**src/rtl/lpif_rx_state_ctrl.sv**
```systemverilog
// LPIF receive-side state controller: LPIF state status, RX datapath gating and flush/EDB pulses.
// Optional handshake timeout enabled by defining LPIF_RX_CTRL_TIMEOUT_EN.
module lpif_rx_state_ctrl #(
    parameter int TIMEOUT_CYCLES = 1000
) (
    input  logic       clk,
    input  logic       reset,
    input  logic       link_up,
    input  logic       ltssm_recovery,
    input  logic [3:0] lp_state_req,
    input  logic       lp_linkerror,
    input  logic       rx_pkt_open,
    output logic [3:0] pl_state_sts,
    output logic       rx_dp_en,
    output logic       rx_dp_flush,
    output logic       rx_force_edb,
    output logic       ltssm_force_detect,
    output logic       pl_trainerror
);

    typedef enum logic [3:0] {
        ST_RESET     = 4'h0,
        ST_ACTIVE    = 4'h1,
        ST_LINKERROR = 4'hA,
        ST_RETRAIN   = 4'hB
    } state_t;

    if (TIMEOUT_CYCLES < 1 || TIMEOUT_CYCLES > 65535) begin : g_bad_timeout
        $error("TIMEOUT_CYCLES must be in 1..65535");
    end

    state_t state;
    state_t state_nxt;
    logic   timeout_hit;
    logic   leave_active;
    logic   dp_en_q;
    logic   flush_q;
    logic   edb_q;
    logic   detect_q;
    logic   dp_en_nxt;
    logic   flush_nxt;
    logic   edb_nxt;
    logic   detect_nxt;

    always_comb begin
        state_nxt = state;
        if (lp_linkerror) begin
            state_nxt = ST_LINKERROR;
        end else begin
            unique case (state)
                ST_RESET: begin
                    if (link_up && lp_state_req == 4'h1)
                        state_nxt = ST_ACTIVE;
                end
                ST_ACTIVE: begin
                    if (!link_up)
                        state_nxt = ST_RESET;
                    else if (ltssm_recovery)
                        state_nxt = ST_RETRAIN;
                end
                ST_RETRAIN: begin
                    if (timeout_hit)
                        state_nxt = ST_LINKERROR;
                    else if (!link_up)
                        state_nxt = ST_RESET;
                    else if (!ltssm_recovery)
                        state_nxt = ST_ACTIVE;
                end
                ST_LINKERROR: begin
                    if (lp_state_req == 4'h0)
                        state_nxt = ST_RESET;
                end
                default: state_nxt = ST_RESET;
            endcase
        end
    end

    // Outputs are derived from the next state so they land on the transition edge.
    always_comb begin
        leave_active = (state == ST_ACTIVE) && (state_nxt != ST_ACTIVE);
        dp_en_nxt    = (state_nxt == ST_ACTIVE);
        flush_nxt    = leave_active;
        edb_nxt      = leave_active && rx_pkt_open;
        detect_nxt   = (state_nxt == ST_LINKERROR);
    end

    always_ff @(posedge clk or posedge reset) begin
        if (reset) begin
            state    <= ST_RESET;
            dp_en_q  <= 1'b0;
            flush_q  <= 1'b0;
            edb_q    <= 1'b0;
            detect_q <= 1'b0;
        end else begin
            state    <= state_nxt;
            dp_en_q  <= dp_en_nxt;
            flush_q  <= flush_nxt;
            edb_q    <= edb_nxt;
            detect_q <= detect_nxt;
        end
    end

    assign pl_state_sts       = state;
    assign rx_dp_en           = dp_en_q;
    assign rx_dp_flush        = flush_q;
    assign rx_force_edb       = edb_q;
    assign ltssm_force_detect = detect_q;

`ifdef LPIF_RX_CTRL_TIMEOUT_EN
    localparam logic [15:0] TMO = 16'(TIMEOUT_CYCLES);

    logic [15:0] timer;
    logic [15:0] timer_nxt;
    logic        count_en;
    logic        trainerror_q;
    logic        trainerror_nxt;

    always_comb begin
        count_en = ((state == ST_RESET) && link_up && (lp_state_req != 4'h1))
                 || (state == ST_RETRAIN);
        // The cycle whose count reaches TMO is the one that forces the exit.
        timeout_hit = (state == ST_RETRAIN) && (timer == TMO - 16'd1);
        timer_nxt = 16'd0;
        if (count_en && state_nxt == state) begin
            if (timer != TMO)
                timer_nxt = timer + 16'd1;
            else
                timer_nxt = timer;
        end
        trainerror_nxt = (state_nxt == ST_RESET)
                       && (trainerror_q || timer_nxt == TMO);
    end

    always_ff @(posedge clk or posedge reset) begin
        if (reset) begin
            timer        <= 16'd0;
            trainerror_q <= 1'b0;
        end else begin
            timer        <= timer_nxt;
            trainerror_q <= trainerror_nxt;
        end
    end

    assign pl_trainerror = trainerror_q;
`else
    assign timeout_hit   = 1'b0;
    assign pl_trainerror = 1'b0;
`endif

endmodule

```
**config.mk**
```make
export PLATFORM = ihp-sg13g2
export DESIGN_NAME = lpif_rx_state_ctrl
export DESIGN_NICKNAME = d
export VERILOG_FILES = /design/src/rtl/lpif_rx_state_ctrl.sv
export SDC_FILE = /design/constraint.sdc
export NUM_CORES = 1
export LEC_CHECK = 0
export BUFFER_PORTS_ARGS = -buffer_cell sg13g2_buf_4
export CAP_MARGIN = 20
export CORE_AREA = 25 25 88 91
export DETAILED_ROUTE_END_ITERATION = 10
export DIE_AREA = 0 0 113 116
export GPL_TIMING_DRIVEN = 1
export HOLD_SLACK_MARGIN = 0.12
export PLACE_DENSITY_LB_ADDON = 0.3
export SLEW_MARGIN = 30
export SYNTH_ARGS = -nofsm -noshare
export SYNTH_HDL_FRONTEND = slang
export SYNTH_SLANG_ARGS = --single-unit
```
**constraint.sdc**
```tcl
create_clock -name clk -period 0.8 [get_ports clk]
set_input_delay 0.12 -clock clk [delete_from_list [all_inputs] [get_ports clk]]
set_output_delay 0.12 -clock clk [all_outputs]
set_load 0.005 [all_outputs]
```
**ihp-sg13g2_excerpts/config.mk**
```make
# Some lines of ihp-sg13g2/config.mk
# The design's config.mk overrides what is set with ?=.
export DONT_USE_CELLS += \
sg13g2_lgcp_1 \
sg13g2_sighold \
sg13g2_slgcp_1 \
sg13g2_dfrbp_2
export MIN_ROUTING_LAYER    ?= Metal2
export MAX_ROUTING_LAYER    ?= Metal5
```
**ihp-sg13g2_excerpts/tech.lef**
```lef
# Some lines of ihp-sg13g2/lef/sg13g2_tech.lef
LAYER Metal2
  TYPE ROUTING ;
  DIRECTION VERTICAL ;
  PITCH 0.48 ;
  WIDTH 0.20 ;
END Metal2
LAYER Metal3
  TYPE ROUTING ;
  DIRECTION HORIZONTAL ;
  PITCH 0.42 ;
  WIDTH 0.20 ;
END Metal3
LAYER Metal4
  TYPE ROUTING ;
  DIRECTION VERTICAL ;
  PITCH 0.48 ;
  WIDTH 0.20 ;
END Metal4
LAYER Metal5
  TYPE ROUTING ;
  DIRECTION HORIZONTAL ;
  PITCH 0.42 ;
  WIDTH 0.20 ;
END Metal5
# Some lines of ihp-sg13g2/lef/sg13g2_stdcell.lef
SITE CoreSite
  CLASS CORE ;
  SIZE 0.48 BY 3.78 ;
END CoreSite
```
**ihp-sg13g2_excerpts/setRC.tcl**
```tcl
# Some lines of ihp-sg13g2/setRC.tcl
# Resistance in kohm and capacitance in pF, per um of wire. Final timing uses extracted values instead.
set_layer_rc -layer Metal2 -resistance 2.53519E-03 -capacitance 1.69121E-04
set_layer_rc -layer Metal3 -resistance 1.54329E-03 -capacitance 1.82832E-04
set_layer_rc -layer Metal4 -resistance 6.31424E-04 -capacitance 1.66454E-04
set_layer_rc -layer Metal5 -resistance 6.84051E-04 -capacitance 8.57431E-05
set_wire_rc -signal -resistance 2.07259E-03 -capacitance 1.73072E-04
set_wire_rc -clock -resistance 2.48603E-03 -capacitance 1.44812E-04
```
**ihp-sg13g2_excerpts/cells.lib**
```liberty
/* Parts of the Liberty data used for synthesis and timing (excerpt, values as in the source).
   Cells: for some kinds of gate, the type with the most instances after synthesis. It also covers
   part of the worst setup path after synthesis. Delay tables are given for some arcs of that path.
   Where several tables fit an arc's edges, the slowest sets its delay; tables that set no delay on
   this path are left out. Other cells, attributes and tables are omitted. */
/* ihp-sg13g2/lib/sg13g2_stdcell_typ_1p20V_25C.lib */
library (sg13g2_stdcell_typ_1p20V_25C) {
  delay_model : table_lookup;
  capacitive_load_unit (1,pf);
  leakage_power_unit : "1pW";
  time_unit : "1ns";
  voltage_unit : "1V";
  nom_temperature : 25;
  nom_voltage : 1.2;
  operating_conditions (sg13g2_stdcell_typ_1p20V_25C) {
    process : 1;
    temperature : 25;
    voltage : 1.2;
  }
  lu_table_template (TIMING_DELAY_7x7ds1) {
    variable_1 : input_net_transition;
    variable_2 : total_output_net_capacitance;
  }
  cell (sg13g2_a21oi_1) {
    area : 9.072;
    cell_leakage_power : 114.477;
    pin (Y) {
      direction : "output";
      function : "!((A1*A2)+B1)";
    }
    pin (A1) {
      direction : "input";
      capacitance : 0.00301392;
      rise_capacitance : 0.00298592;
      fall_capacitance : 0.00304192;
    }
    pin (A2) {
      direction : "input";
      capacitance : 0.00304949;
      rise_capacitance : 0.00309582;
      fall_capacitance : 0.00300316;
    }
    pin (B1) {
      direction : "input";
      capacitance : 0.00287829;
      rise_capacitance : 0.0029488;
      fall_capacitance : 0.00280779;
    }
  }
  cell (sg13g2_a21oi_2) {
    area : 14.5152;
    pin (Y) {
      direction : "output";
      function : "!((A1*A2)+B1)";
      timing () {
        related_pin : "B1";
        timing_sense : negative_unate;
        timing_type : combinational;
        when : "(A1 * !A2)";
        cell_fall (TIMING_DELAY_7x7ds1) {
          index_1 ("0.0186, 0.0966, 0.174, 0.3294, 0.6408, 1.263, 2.5074");
          index_2 ("0.001, 0.0468, 0.078, 0.1296, 0.216, 0.36, 0.6");
          values ( \
            "0.0200406, 0.0739098, 0.108519, 0.165749, 0.261548, 0.421173, 0.687107", \
            "0.0394624, 0.119988, 0.157618, 0.216028, 0.3119, 0.471491, 0.737727", \
            "0.0497939, 0.154382, 0.198627, 0.262377, 0.360806, 0.520725, 0.786384", \
            "0.0622819, 0.205823, 0.262563, 0.340039, 0.450943, 0.616969, 0.883554", \
            "0.0789811, 0.281389, 0.358929, 0.461097, 0.599113, 0.792207, 1.0768", \
            "0.099006, 0.385669, 0.496649, 0.637281, 0.824483, 1.07112, 1.41148", \
            "0.121856, 0.518817, 0.680443, 0.886036, 1.14591, 1.48727, 1.9311" \
          );
        }
      }
    }
    pin (A1) {
      direction : "input";
      capacitance : 0.00581304;
      rise_capacitance : 0.00575811;
      fall_capacitance : 0.00586796;
    }
    pin (A2) {
      direction : "input";
      capacitance : 0.00608028;
      rise_capacitance : 0.00617136;
      fall_capacitance : 0.0059892;
    }
    pin (B1) {
      direction : "input";
      capacitance : 0.00564011;
      rise_capacitance : 0.00578165;
      fall_capacitance : 0.00549856;
    }
  }
  cell (sg13g2_buf_1) {
    area : 7.2576;
    cell_leakage_power : 110.317;
    pin (X) {
      direction : "output";
      function : "A";
    }
    pin (A) {
      direction : "input";
      capacitance : 0.00226339;
      rise_capacitance : 0.00229273;
      fall_capacitance : 0.00223405;
    }
  }
  cell (sg13g2_dfrbpq_1) {
    area : 48.9888;
    cell_leakage_power : 510.516;
    pin (Q) {
      direction : "output";
      function : "IQ";
    }
    pin (CLK) {
      direction : "input";
      capacitance : 0.00276968;
      rise_capacitance : 0.00296935;
      fall_capacitance : 0.00253673;
    }
    pin (D) {
      direction : "input";
      capacitance : 0.00141962;
      rise_capacitance : 0.00140953;
      fall_capacitance : 0.00142972;
    }
    pin (RESET_B) {
      direction : "input";
      capacitance : 0.00508666;
      rise_capacitance : 0.00509659;
      fall_capacitance : 0.00507838;
    }
    ff (IQ,IQN) {
      clear : "RESET_B'";
      clocked_on : "CLK";
      next_state : "D";
    }
  }
  cell (sg13g2_inv_1) {
    area : 5.4432;
    cell_leakage_power : 63.0032;
    pin (Y) {
      direction : "output";
      function : "!(A)";
    }
    pin (A) {
      direction : "input";
      capacitance : 0.00286745;
      rise_capacitance : 0.0029192;
      fall_capacitance : 0.00281571;
    }
  }
  cell (sg13g2_nand2b_1) {
    area : 9.072;
    cell_leakage_power : 128.618;
    pin (Y) {
      direction : "output";
      function : "!(!A_N*B)";
      timing () {
        related_pin : "A_N";
        timing_sense : positive_unate;
        timing_type : combinational;
        cell_rise (TIMING_DELAY_7x7ds1) {
          index_1 ("0.0186, 0.0966, 0.174, 0.3294, 0.6408, 1.263, 2.5074");
          index_2 ("0.001, 0.0234, 0.039, 0.0648, 0.108, 0.18, 0.3");
          values ( \
            "0.0520899, 0.117563, 0.161084, 0.23316, 0.35317, 0.5536, 0.887144", \
            "0.0854411, 0.151485, 0.195193, 0.267197, 0.387421, 0.587662, 0.921631", \
            "0.106475, 0.173123, 0.216762, 0.288729, 0.409, 0.609352, 0.943071", \
            "0.136113, 0.205001, 0.248552, 0.320037, 0.440378, 0.640785, 0.97438", \
            "0.176159, 0.251246, 0.294552, 0.365985, 0.48575, 0.68581, 1.01954", \
            "0.230913, 0.318409, 0.361631, 0.432675, 0.552261, 0.75204, 1.08467", \
            "0.301708, 0.409804, 0.456663, 0.529058, 0.649462, 0.848381, 1.18183" \
          );
        }
      }
    }
    pin (A_N) {
      direction : "input";
      capacitance : 0.00224218;
      rise_capacitance : 0.0022721;
      fall_capacitance : 0.00221226;
    }
    pin (B) {
      direction : "input";
      capacitance : 0.00302537;
      rise_capacitance : 0.00314371;
      fall_capacitance : 0.00290704;
    }
  }
  cell (sg13g2_or3_1) {
    area : 12.7008;
    pin (X) {
      direction : "output";
      function : "(A+B+C)";
      timing () {
        related_pin : "B";
        timing_sense : positive_unate;
        timing_type : combinational;
        cell_fall (TIMING_DELAY_7x7ds1) {
          index_1 ("0.0186, 0.0966, 0.174, 0.3294, 0.6408, 1.263, 2.5074");
          index_2 ("0.001, 0.0234, 0.039, 0.0648, 0.108, 0.18, 0.3");
          values ( \
            "0.128107, 0.203094, 0.240933, 0.300179, 0.396809, 0.556906, 0.823261", \
            "0.156272, 0.231527, 0.269774, 0.328907, 0.425563, 0.585704, 0.852069", \
            "0.177169, 0.254006, 0.292505, 0.351961, 0.448708, 0.608977, 0.87564", \
            "0.209146, 0.28931, 0.328312, 0.388304, 0.485781, 0.645965, 0.91237", \
            "0.253286, 0.340232, 0.380473, 0.440705, 0.538595, 0.699444, 0.966367", \
            "0.31122, 0.411361, 0.453286, 0.516435, 0.613602, 0.774322, 1.04102", \
            "0.38955, 0.50993, 0.557556, 0.623937, 0.725409, 0.886033, 1.15326" \
          );
        }
      }
    }
    pin (A) {
      direction : "input";
      capacitance : 0.00259423;
      rise_capacitance : 0.00260481;
      fall_capacitance : 0.00258366;
    }
    pin (B) {
      direction : "input";
      capacitance : 0.00252763;
      rise_capacitance : 0.00256438;
      fall_capacitance : 0.00249088;
    }
    pin (C) {
      direction : "input";
      capacitance : 0.00240308;
      rise_capacitance : 0.00249939;
      fall_capacitance : 0.00230678;
    }
  }
}
```
=== The excerpt's cells in the synthesized netlist ===
{| class="wikitable"
|+ Cells by type
! cell type !! number !! area of all instances (um2)
|-
| dfrbpq_1 || 6 || 293.9
|-
| a21oi_1 || 3 || 27.2
|-
| nand2b_1 || 3 || 27.2
|-
| buf_1 || 3 || 21.8
|-
| inv_1 || 3 || 16.3
|-
| a21oi_2 || 1 || 14.5
|-
| or3_1 || 1 || 12.7
|-
| types not in the excerpt (9) || 10 || 101.6
|-
| total || 30 || 515.3
|}

=== Cell delays on the worst setup path before layout ===
Ideal clock, no wire load.

* Kind: flip-flop to flip-flop
* Launch clock arrival: 0.0000 ns

{| class="wikitable"
|+ Arc by arc
! cell type !! pins !! transitions !! slew at the input (ns) !! fanout !! load (pF) !! cell delay (ns) !! arrival at the output (ns)
|-
| dfrbpq_1 || CLK -> Q || rise -> rise || 0.0000 || 7 || 0.0211 || 0.2057 || 0.2057
|-
| nand2b_1 || A_N -> Y || rise -> rise || 0.0942 || 1 || 0.0058 || 0.0985 || 0.3042
|-
| a21oi_2 || B1 -> Y || rise -> fall || 0.0447 || 2 || 0.0047 || 0.0316 || 0.3359
|-
| or3_1 || B -> X || fall -> fall || 0.0438 || 1 || 0.0014 || 0.1386 || 0.4745
|}

* Data arrival time: 0.4745 ns
* Data required time: 0.6788 ns
* Slack: 0.2043 ns

==> parameters.txt <==
Parameter                              Value

Timing
  Setup violation total in the final timing report    0
  Worst Clk Skew    about 0.0032 ns
  Relative max-transition margin    between 90% and 100%
  Max Fclk    1.55 GHz
  Final setup TNS    0 ns
  Final hold vios    0
  Number of max-fanout violations in the final report    0
  Final min period    roughly 0.65 ns
  Worst hold margin    around 0.14 ns
  Worst-margin pin slew    about 0.16 ns
  Fraction of the cycle the final worst path needs    around 81%
  Final count of pins violating max slew    0
  RSZ-0062 raised after global routing    false

CTS
  CTS tree    built
  CTS Buffer Depth    2
  Clock transition at path regs    0.04 ns
  H-Tree Level Count    1
  Clock root buffer master    buf_2
  Worst skew pair latency    0.15 ns
  Total clock sinks    6
  Number of buffers inserted during clock tree synthesis    3
  Number of instances resized during post-cts repair    0

Cells and area
  Area used by sequential logic in the layout    just under 300 µm²
  Post-synthesis to final-layout area growth    50.7%
  Final-layout fill cell count    around 300
  Area of the multi-input gates    176 µm²
  Final design instance area without fill    roughly 780 µm²
  NumNets Final    60
  Diode insertion count for antenna repair    0
  Share of cells above drive strength 1    45.8%

Yosys
  Library cells used by synthesis    16
  Synth warnings    1
  Seq/Total Area, Yosys    a little under three fifths
  Total of flip-flops plus latches after synthesis    6
  Summed instance area of the synthesized netlist    about 520 µm²
  Number of instances in the synthesized netlist    30
  Post-Syn Area per Cell    between 15 and 20 µm²

Min path
  Class of the tightest hold or removal check    in2reg
  Worst min-delay path startpoint    link_up
  Cell depth of the worst hold path    3

Setup path
  Nature of the critical path endpoint    flop
  Type of the worst setup path    reg2reg
  Critical path required time    between 0.8 and 0.9 ns
  Max Fanout on Critical Path    5
  Launching instance or port of the critical path    pl_state_sts[3]
  Startpoint of the worst register-to-register path    pl_state_sts[3]
  Arr. time, crit path    between 0.6 and 0.7 ns
  Kind of start point of the critical path    flop
  Worst-case reg-to-reg path depth    3

Power
  Worst voltage drop across the vdd grid    about 1.1 mV
  Static leakage    between 200 and 250 nW
  Power density over the cells    between 700 and 800 nW/µm²

Drt
  Detailed-router iteration count before antenna repair    4
  Via total after detailed routing    239
  Post-route DRC    0
  Avg Vias per Cell    4.98
  Per-cell routed wire length    between 20 and 30 µm
  First DRT Iteration DRCs    13
  Antenna viol nets, final    0
  Final routed wirelength across all metal layers    ~1.3 mm

Placed design
  I/O Buffers    16
  Placed instance area    733 µm²
  Placer's final routability congestion estimate    approximately 0.5

Floorplan
  Core area    between 4000 and 5000 µm²
  Area enclosed by the die boundary    between 10000 and 15000 µm²
  Number of rows created at floorplan    17
  Initial core utilization    12.9%
  I/O pin total    19
  Overall die height    approximately 120 µm
  Number of tap cells added at floorplan    0
  Floorplan die width    roughly 110 µm

Global routing
  Total global routing track utilization    between 1.5 and 2%
  Largest net degree at the start of global routing    8
  Global-route wire length before repair    between 1.5 and 2 mm
  Grt total ovfl    0
  Via count of the first global-routing pass    288
  Number of antenna violations at the first check in global routing    0

Job
  Maximum capacitance violations    0

Outcome
  Result of the run    finished clean
-- cells in the final DEF (no fill, tap or decap) --
cell type	synthesis	layout
a21oi_1	3	3
a21oi_2	1	1
and2_1	1	1
and3_1	1	1
buf_2	0	3
buf_4	0	16
dfrbpq_1	6	6
dlygate4sd3_1	0	1
inv_1	3	3
nand2_1	1	1
nand2b_1	3	3
nand3b_1	1	1
nor2_1	1	1
nor2b_1	2	2
nor3_2	1	1
or2_2	1	1
or3_1	1	1
tielo	1	2
-- path summary, 6_finish.rpt --
path | endpoint | slack [ns]
max | rx_dp_en | 0.15
min | rx_dp_en | 0.14
max reg2reg | rx_dp_en | 0.15
min reg2reg | rx_dp_en | 0.37
max in group asynchronous | pl_state_sts[0] | 0.48
min in group asynchronous | ltssm_force_detect | 0.30
-- worst max-delay path, cell delays in order (launching register included) --
cell and delay (ns):
dfrbpq_1 0.22, nor2b_1 0.10, nand3b_1 0.11, a21oi_1 0.09
-- layer usage --
layer   routed length [µm]  track usage, %
Metal5                   0               0
Metal4                   0               0
Metal3                 786            3.19
Metal2                 503            2.74
-- final cells by class --
class                           count  share of cell area, %
Sequential cell                     6                   37.9
Inverter                            3                   2.10
Timing Repair Buffer               17                   32.0
Clock buffer                        3                   3.50
Tie cell                            2                   1.87
Multi-Input combinational cell     17                   22.7
-- report_power, final --
part / internal, mW / total, mW / switching (mW)
Clock: 0.0737 / 0.145 / 0.0712
Sequential: 0.396 / 0.398 / 0.00202
Combinational: 0.0354 / 0.0537 / 0.0184
Total: 0.505 / 0.597 / 0.0916
-- logic make-up after synthesis --
logic type             synth area share, %
buffers and inverters                 7.39
flip-flops                            57.0
AO/OA/AOI/OAI                         8.10
other                                 1.41
AND/OR/NAND/NOR                       26.1
-- sequential cells by signal, summed over array words and instances, names as in the netlist --
name and count:
pl_state_sts 2, rx_dp_en 1, rx_dp_flush 1, ltssm_force_detect 1, rx_force_edb 1
-- through the flow --
step / instances / setup slack (ns) / total power [mW] / util, %
floorplan: 31 / 0.204 / 0.420 / -
global placement: 44 / 0.141 / 0.454 / 18.3
detailed placement: 44 / 0.137 / 0.454 / 18.3
CTS: 48 / 0.149 / 0.598 / 19.4
global route: 48 / 0.0670 / 0.614 / 19.4
finish: 48 / 0.153 / 0.597 / 19.4
-- Yosys cell counts --
cell type | count | area [µm²]
nor3_2 | 1 | 16.3
buf_1 | 3 | 21.8
or3_1 | 1 | 12.7
tielo | 1 | 7.26
nand3b_1 | 1 | 12.7
nand2b_1 | 3 | 27.2
a21oi_2 | 1 | 14.5
nor2_1 | 1 | 7.26
or2_2 | 1 | 10.9
nand2_1 | 1 | 7.26
dfrbpq_1 | 6 | 294
a21oi_1 | 3 | 27.2
and3_1 | 1 | 12.7
nor2b_1 | 2 | 18.1
and2_1 | 1 | 9.07
inv_1 | 3 | 16.3
-- what timing repair did --
action	4_1_cts	5_1_grt
setup buffers	0	0
endpoints found under the hold margin	1	0
hold buffers	1	0
(Power assumes the default switching activity.)
